$ cat src/rtl/mem_ctrl_pkg.sv
// Shared types and default geometry for the burst memory controller.
// No logic; latency and backpressure are defined by the users of these types.
package mem_ctrl_pkg;

  localparam int DEF_DATA_W = 8;
  localparam int DEF_ADDR_W = 8;
  localparam int DEF_LEN_W  = 4;

  typedef enum logic [1:0] {
    IDLE  = 2'd0,
    WRITE = 2'd1,
    READ  = 2'd2,
    DRAIN = 2'd3
  } state_t;

endpackage

$ cat src/rtl/bram_sp.sv
// Single-port synchronous RAM; 1-cycle registered read, write takes effect at the edge.
// No backpressure; contents are never reset.
module bram_sp #(
  parameter int DATA_W = 8,
  parameter int ADDR_W = 8
) (
  input  logic              clk,
  input  logic              we,
  input  logic              re,
  input  logic [ADDR_W-1:0] addr,
  input  logic [DATA_W-1:0] wdata,
  output logic [DATA_W-1:0] rdata
);

  localparam int DEPTH = 1 << ADDR_W;

  logic [DATA_W-1:0] mem [DEPTH];

  always_ff @(posedge clk) begin
    if (we) mem[addr] <= wdata;
    if (re) rdata <= mem[addr];
  end

endmodule

$ cat src/rtl/mem_burst_controller.sv
// Burst write/read controller over BRAM; first read beat 2 cycles after command accept.
// Write path stalls on wr_valid gaps; read path holds beats in a 2-entry buffer under rd_ready backpressure.
module mem_burst_controller
  import mem_ctrl_pkg::*;
#(
  parameter int DATA_W = DEF_DATA_W,
  parameter int ADDR_W = DEF_ADDR_W,
  parameter int LEN_W  = DEF_LEN_W
) (
  input  logic              clk_mem,
  input  logic              reset,
  input  logic              cmd_valid,
  output logic              cmd_ready,
  input  logic              cmd_we,
  input  logic [ADDR_W-1:0] cmd_addr,
  input  logic [LEN_W-1:0]  cmd_len,
  input  logic              wr_valid,
  output logic              wr_ready,
  input  logic [DATA_W-1:0] wr_data,
  output logic              rd_valid,
  input  logic              rd_ready,
  output logic [DATA_W-1:0] rd_data,
  output logic              rd_last,
  output logic              busy
);

  state_t            state, state_nxt;
  logic [ADDR_W-1:0] addr;
  logic [LEN_W-1:0]  beats_left;
  logic [1:0]        occ;
  logic              inflight, inflight_last;
  logic [DATA_W:0]   fifo_q [2];
  logic              wptr, rptr;
  logic [DATA_W-1:0] bram_rdata;
  logic              cmd_fire, wr_fire, pop, issue;
  logic [2:0]        pending;

  assign cmd_fire = cmd_valid & cmd_ready;
  assign wr_fire  = wr_valid & wr_ready;
  assign rd_valid = !reset && (occ != 2'd0);
  assign pop      = rd_valid & rd_ready;
  assign busy     = !reset && (state != IDLE);
  assign rd_data  = rd_valid ? fifo_q[rptr][DATA_W-1:0] : '0;
  assign rd_last  = rd_valid ? fifo_q[rptr][DATA_W] : 1'b0;

  // Buffer slots already claimed after this cycle's pop; an issue must never overfill the 2 entries.
  assign pending = {1'b0, occ} + {2'b00, inflight} - {2'b00, pop};

  always_comb begin
    state_nxt = state;
    cmd_ready = 1'b0;
    wr_ready  = 1'b0;
    issue     = 1'b0;
    case (state)
      IDLE: begin
        cmd_ready = 1'b1;
        if (cmd_valid) state_nxt = cmd_we ? WRITE : READ;
      end
      WRITE: begin
        wr_ready = 1'b1;
        if (wr_valid && beats_left == '0) state_nxt = IDLE;
      end
      READ: begin
        issue = (pending < 3'd2);
        if (issue && beats_left == '0) state_nxt = DRAIN;
      end
      DRAIN: begin
        if (occ == 2'd0 && !inflight) state_nxt = IDLE;
      end
      default: state_nxt = IDLE;
    endcase
    if (reset) begin
      cmd_ready = 1'b0;
      wr_ready  = 1'b0;
      issue     = 1'b0;
    end
  end

  always_ff @(posedge clk_mem) begin
    if (reset) begin
      state         <= IDLE;
      addr          <= '0;
      beats_left    <= '0;
      occ           <= 2'd0;
      inflight      <= 1'b0;
      inflight_last <= 1'b0;
      wptr          <= 1'b0;
      rptr          <= 1'b0;
    end else begin
      state         <= state_nxt;
      inflight      <= issue;
      inflight_last <= issue && (beats_left == '0);
      if (cmd_fire) begin
        addr       <= cmd_addr;
        beats_left <= cmd_len;
      end else if (wr_fire || issue) begin
        addr       <= addr + 1'b1;
        beats_left <= beats_left - 1'b1;
      end
      if (inflight) wptr <= ~wptr;
      if (pop) rptr <= ~rptr;
      occ <= occ + {1'b0, inflight} - {1'b0, pop};
    end
  end

  always_ff @(posedge clk_mem) begin
    if (!reset && inflight) fifo_q[wptr] <= {inflight_last, bram_rdata};
  end

  bram_sp #(
    .DATA_W(DATA_W),
    .ADDR_W(ADDR_W)
  ) u_bram (
    .clk   (clk_mem),
    .we    (wr_fire),
    .re    (issue),
    .addr  (addr),
    .wdata (wr_data),
    .rdata (bram_rdata)
  );

endmodule

$ cat config.mk
export PLATFORM = ihp-sg13g2
export DESIGN_NAME = mem_burst_controller
export DESIGN_NICKNAME = d
export VERILOG_FILES = /design/src/rtl/mem_ctrl_pkg.sv /design/src/rtl/bram_sp.sv /design/src/rtl/mem_burst_controller.sv
export SDC_FILE = /design/constraint.sdc
export NUM_CORES = 2
export LEC_CHECK = 0
export BUFFER_PORTS_ARGS = -buffer_cell sg13g2_buf_2
export CORE_ASPECT_RATIO = 1.1
export CORE_MARGIN = 30
export CORE_UTILIZATION = 40
export CTS_CLUSTER_SIZE = 5
export DETAILED_ROUTE_END_ITERATION = 7
export PLACE_DENSITY_LB_ADDON = 0.15
export SETUP_SLACK_MARGIN = 0.4
export SLEW_MARGIN = 15
export SYNTH_ARGS = -nofsm -noshare
export SYNTH_HDL_FRONTEND = slang
export SYNTH_SLANG_ARGS = --single-unit
$ cat constraint.sdc
create_clock -name clk_mem -period 1.7 [get_ports clk_mem]
set_input_delay 0.34 -clock clk_mem [delete_from_list [all_inputs] [get_ports clk_mem]]
set_output_delay 0.34 -clock clk_mem [all_outputs]
set_load 0.01 [all_outputs]
-- After elaboration in Yosys (flattened, before gate mapping)
Memories as Yosys holds them, arrays and structs flattened. A register that Yosys moved wholly into a read port is not among the register bits.
Index checks and enable logic that the tools add are counted.
- register bits after elaboration: 20
- memory bits (writable): 2066
- input bits: 26
- output and inout bits: 13
- logic and storage cells: 70
- memories kept: 2
- add/subtract/negate cells: 6
- magnitude comparators: 1
- equal/unequal tests: 7
- muxes and demuxes: 24
- bitwise gates (word level): 5
- reductions and logical operators: 17
- memory list (name ; words ; bits a word ; read ports ; clocked after Yosys merged registers in ; wr ports ; RTL line ; source):
    u_bram.mem ; 256 ; 8 ; 1 ; 1 ; 1 ; bram_sp.sv:17 ; logic [DATA_W-1:0] mem [DEPTH];
    fifo_q ; 2 ; 9 ; 1 ; 1 ; 1 ; mem_burst_controller.sv:32 ; logic [DATA_W:0] fifo_q [2];
- operator list (kind ; count):
    $mux W8 ; 3
    $mux W1 ; 13
    $mux W2 ; 5
    $add A8 B1 Y8 const B ; 1
    $mux W4 ; 2
    $ne A2 B2 Y1 const B ; 4
    $pmux W2 S4 ; 1
    $logic_and A1 B1 Y1 ; 7
    $reduce_bool A2 Y1 ; 3
    $eq A2 B2 Y1 const B ; 2
    $logic_not A2 Y1 ; 2
    $logic_not A4 Y1 ; 1
    $reduce_and A4 Y1 ; 1
    $sub A4 B1 Y4 const B ; 1
    $add A2 B1 Y3 ; 1
    $and A1 B1 Y1 ; 3
    $lt A3 B2 Y1 const B ; 1
    $sub A3 B1 Y3 ; 1
    $add A2 B1 Y2 ; 1
    $eq A2 B1 Y1 const B ; 1
    $logic_not A1 Y1 ; 2
    $not A1 Y1 ; 2
    $sub A2 B1 Y2 ; 1
    $logic_or A1 B1 Y1 ; 1

-- Logic depth before layout (Yosys ltp)
- depth after elaboration: 10
- mapped depth: 13

-- By module
From an unflattened synthesis, not the netlist that was laid out.
- cells, all modules: 6627
- area, all modules: 182383.5 sq um
- modules (own cells, without submodules) (module ; instances ; cells an instance ; area each (sq um)):
    bram_sp ; 1 ; 6395 ; 178482.6
    mem_burst_controller ; 1 ; 232 ; 3900.9

-- Worst setup path after synthesis
Ideal clock, no wire load.
- path kind: input-to-reg
- start point: input reset
- end point: register beats_left[3]
- arrival time: 1.334 ns
- required time: 1.574 ns
- path slack: 0.240 ns
- cell stages on the path: 13
- buffers on the path: 3
- cells stage by stage: buf_8 nand2b_1 a21o_1 a22oi_1 nand2b_2 buf_8 inv_16 nor2_2 buf_16 nor4_2 xor2_1 nor2_1 nor3_2
- word-level cells in the longest chain between the ends: 9
- elaborated cells between the ends (all ways): 14
- those cells by class: add/sub (1); order compare (1); mux (5); bitwise (3); reduce/logical (4)
- RTL lines (item ; RTL line ; source):
    start: declaration ; mem_burst_controller.sv:11 ; input logic reset,
    $logic_not A1 Y1 ; mem_burst_controller.sv:40 ; assign rd_valid = !reset && (occ != 2'd0);
    $logic_and A1 B1 Y1 ; mem_burst_controller.sv:40 ;
    $and A1 B1 Y1 ; mem_burst_controller.sv:41 ; assign pop = rd_valid & rd_ready;
    $sub A3 B1 Y3 ; mem_burst_controller.sv:47 ; assign pending = {1'b0, occ} + {2'b00, inflight} - {2'b00, pop};
    $lt A3 B2 Y1 ; mem_burst_controller.sv:64 ; issue = (pending < 3'd2);
    $mux W1 ; mem_burst_controller.sv:54 ; case (state)
    $mux W1 ; mem_burst_controller.sv:72 ; if (reset) begin
    $logic_or A1 B1 Y1 ; mem_burst_controller.sv:96 ; end else if (wr_fire || issue) begin
    $reduce_bool A2 Y1 (no line) ; n/a ;
    end signal: assignment ; mem_burst_controller.sv:95 ; beats_left <= cmd_len;
    end signal: assignment ; mem_burst_controller.sv:98 ; beats_left <= beats_left - 1'b1;
    end: declaration ; mem_burst_controller.sv:29 ; logic [LEN_W-1:0] beats_left;
Parallel ways exist; a longest one is shown, timed or not.
A chain may end at the register's enable or synchronous reset.

==> results.sh <==
export IMPL_cp_end_kind="register"
export IMPL_relSlewSlack_pct=73.22
export IMPL_initial_core_util_pct=40.16
export IMPL_die_w_um=704.7
export IMPL_path_cells="buf_16, buf_1, buf_16, buf_8, buf_8, buf_2, mux4_1, a22oi_1, a21oi_1, buf_4, a221oi_1, nand3_1, buf_4, nor3_2, a22oi_1"
export IMPL_yosys_most_used_dff="dfrbpq_1"
export IMPL_vias=61191
export IMPL_ys_ff_latch=2095
export IMPL_finalClockSkew_ns=0.02609
export IMPL_seq_area_frac_synth_pct=56.13
export IMPL_final_cell_area_sq_um=234900
export IMPL_dr_first_iter_drc_count=3107
export IMPL_gp_congestion=0.4846
export IMPL_ir_drop_mv=13.81
export IMPL_insertion_delay_ns=0.47
export IMPL_drv_slew=0
export IMPL_hold_path_class="input port to register"
export IMPL_cts_sinks=2095
export IMPL_first_global_vias=66892
export IMPL_path_class="register to register"
export IMPL_slowest_stage="mux4_1"
export IMPL_drv_fanout=0
export IMPL_p_leak_nw=15800
export IMPL_dr_pass1_iters=5
export IMPL_synthCells=6569
export IMPL_place_ws_ns=-0.8574
export IMPL_grt_max_degree=9
export IMPL_start_kind="register"
export IMPL_rsz0062_at_grt="true"
export IMPL_syn_area_sq_um=182900
export IMPL_finalSetupViolations=1603
export IMPL_synth_distinct_cells=40
export IMPL_post_route_period_util_pct=132.9
export IMPL_crit_fanout=6
export IMPL_synth_area_leaders="dfrbpq_1, mux2_1, mux4_1, buf_8, buf_4"
export IMPL_wl_mm=449.6
export IMPL_total_power_w=0.1398
export IMPL_grt_pass1_wl_mm=620.7
export IMPL_clock_fmax_ghz=0.4427
export IMPL_htree_levels=6
export IMPL_antenna_found_initial=11
export IMPL_status="finished with violations"
export IMPL_final_cell_mix="mux2_1, tiehi, dfrbpq_1"
export IMPL_cts_tree="done"
export IMPL_max_stage_delay_ns=0.27
export IMPL_core_area_sq_um=455300
export IMPL_remaining_drc_errors=0
export IMPL_grtUsageTotal_pct=10.42
export IMPL_min_period_ns=2.259
export IMPL_io_buffers=38
export IMPL_layout_nets=10072
export IMPL_synthToLayoutAreaGrowth_pct=28.46
export IMPL_layout_commonest_cell="mux2_1"
export IMPL_worst_ep_required_time_ns=2.03
export IMPL_avgSynthCellArea_sq_um=27.84
export IMPL_violations="negative setup slack"
export IMPL_ys_warnings_count=1
export IMPL_tap_cells=0
export IMPL_ant_nets=0
export IMPL_die_height_um=769.1
export IMPL_routed_via_density=6.075
export IMPL_numCtsBuffers=492
export IMPL_num_antenna_cells=0
export IMPL_drive_gt1_share_pct=18.89
export IMPL_fp_row_count=187
export IMPL_cts_clk_slew_worst_paths_ns=0.02
export IMPL_dp_hpwl_mm=343.5
export IMPL_p_per_area_nw_per_um2=595.2
export IMPL_io_pins=39
export IMPL_dpl_cell_area_sq_um=209500
export IMPL_hold_viol_final=0
export IMPL_clockBufferDepth=4
export IMPL_overflow=0
export IMPL_wl_per_cell_um=44.63
export IMPL_worst_slack_ns=-0.5589
export IMPL_yosysTopAreaCell="dfrbpq_1"
export IMPL_fillers=23367
export IMPL_worstMarginPinSlew_ns=0.6715
export IMPL_dieArea_sq_um=542000
export IMPL_cts_root_buf="buf_16"
export IMPL_maxCapViolCount=0
export IMPL_synth_top_cell_area_share_pct=56.13
export IMPL_cp_arrival_ns=2.59
## registers in the layout, indices dropped and copies added, names as in the netlist, named ones only
name / flops
state: 2
inflight: 1
u_bram.mem: 2048
wptr: 1
addr: 8
beats_left: 4
rptr: 1
fifo_q: 18
u_bram.rdata: 8
inflight_last: 1
occ: 2
## final timing paths
kind | from | to | cells after the start | slack (ns)
worst max-delay path | addr[0]$_SDFFE_PP0P_ | u_bram.rdata[7]$_DFFE_PP_ | 15 | -0.56
worst min-delay path | cmd_addr[5] | addr[5]$_SDFFE_PP0P_ | 3 | 0.20
worst min register to register | fifo_q[1][7]$_DFFE_PP_ | fifo_q[1][7]$_DFFE_PP_ | 2 | 0.29
worst max register to register | addr[0]$_SDFFE_PP0P_ | u_bram.rdata[7]$_DFFE_PP_ | 15 | -0.56
## worst max-delay path: cells and delay by family, from the launching register on
kind / cells / cell delay [ns]
AOI/OAI and AO/OA: 4 / 0.52
DFF: 1 / 0.21
muxes: 1 / 0.27
buffers and inverters: 8 / 0.85
and+or+nand+nor: 2 / 0.26
## cell families after synthesis
group                  after synthesis  synth area share [%]
AO/OA/AOI/OAI                      292                 1.675
multiplexers                      2667                 32.13
other                                1              0.003969
flip-flops                        2095                 56.13
buffers and inverters              837                 6.792
AND/OR/NAND/NOR                    665                 3.173
XOR/XNOR                            12               0.09526
## metal layers
layer,wire (um),vias up,GRT usage (%)
Metal1,-,31214,-
Metal2,231700,29108,24.32
Metal3,207900,852,17.65
Metal4,9313,17,0.2610
Metal5,687,-,0.02974
## final cells by class
class / instances / area, sq um / area share [%]
Sequential cell: 2095 / 102600 / 43.70
Multi-Input combinational cell: 3636 / 68550 / 29.18
Timing Repair Buffer: 1702 / 24680 / 10.51
Clock buffer: 521 / 23630 / 10.06
Tie cell: 2095 / 15200 / 6.473
Inverter: 24 / 185.1 / 0.07879
## report_power, final
part | switching (W) | total [W] | internal [W]
clock network | 0.0186 | 0.0630 | 0.0443
logic | 0.00413 | 0.00882 | 0.00469
registers | 0.000261 | 0.0680 | 0.0678
## stage by stage
| step | util (%) | std cells | TNS, ns | hold slack, ns |
|---|---|---|---|---|
| floorplan | - | 8663 | 0 | 0.2632 |
| global placement | 46.01 | 9486 | -252.49 | 0.2730 |
| detailed placement | 46.02 | 9491 | -239.24 | 0.2799 |
| CTS | 51.41 | 10044 | -216.27 | 0.0001237 |
| global route | 51.59 | 10073 | -404.06 | 0.03274 |
| finish | 51.59 | 10073 | -256.05 | 0.2000 |
## cell usage after synthesis (4+ instances only)
cell type / number
xor2_1: 4
mux4_1: 519
xnor2_1: 8
a22oi_1: 141
nand2_1: 150
nor2_1: 180
inv_1: 18
or2_1: 5
a21oi_1: 49
nand4_1: 21
o21ai_1: 69
and3_1: 7
and4_1: 5
a21o_1: 9
buf_2: 59
buf_8: 232
dfrbpq_1: 2095
buf_16: 19
inv_2: 4
nor3_1: 22
nand2b_1: 57
buf_4: 237
nand3_1: 48
nor2_2: 56
buf_1: 266
nor4_1: 6
a221oi_1: 24
nor2b_2: 6
and2_1: 46
nor2b_1: 29
mux2_1: 2148
nor3_2: 11
nand2_2: 10
## timing repair
| item | CTS | global route |
|---|---|---|
| gates resized for setup | 81 | 77 |
| setup endpoints to repair | 2081 | 2082 |
| setup buffers | 21 | 29 |
| hold buffers | 11 | 0 |
| endpoints found under the hold margin | 10 | 0 |
| pin swaps | 28 | 33 |
(Power assumes the default switching activity.)
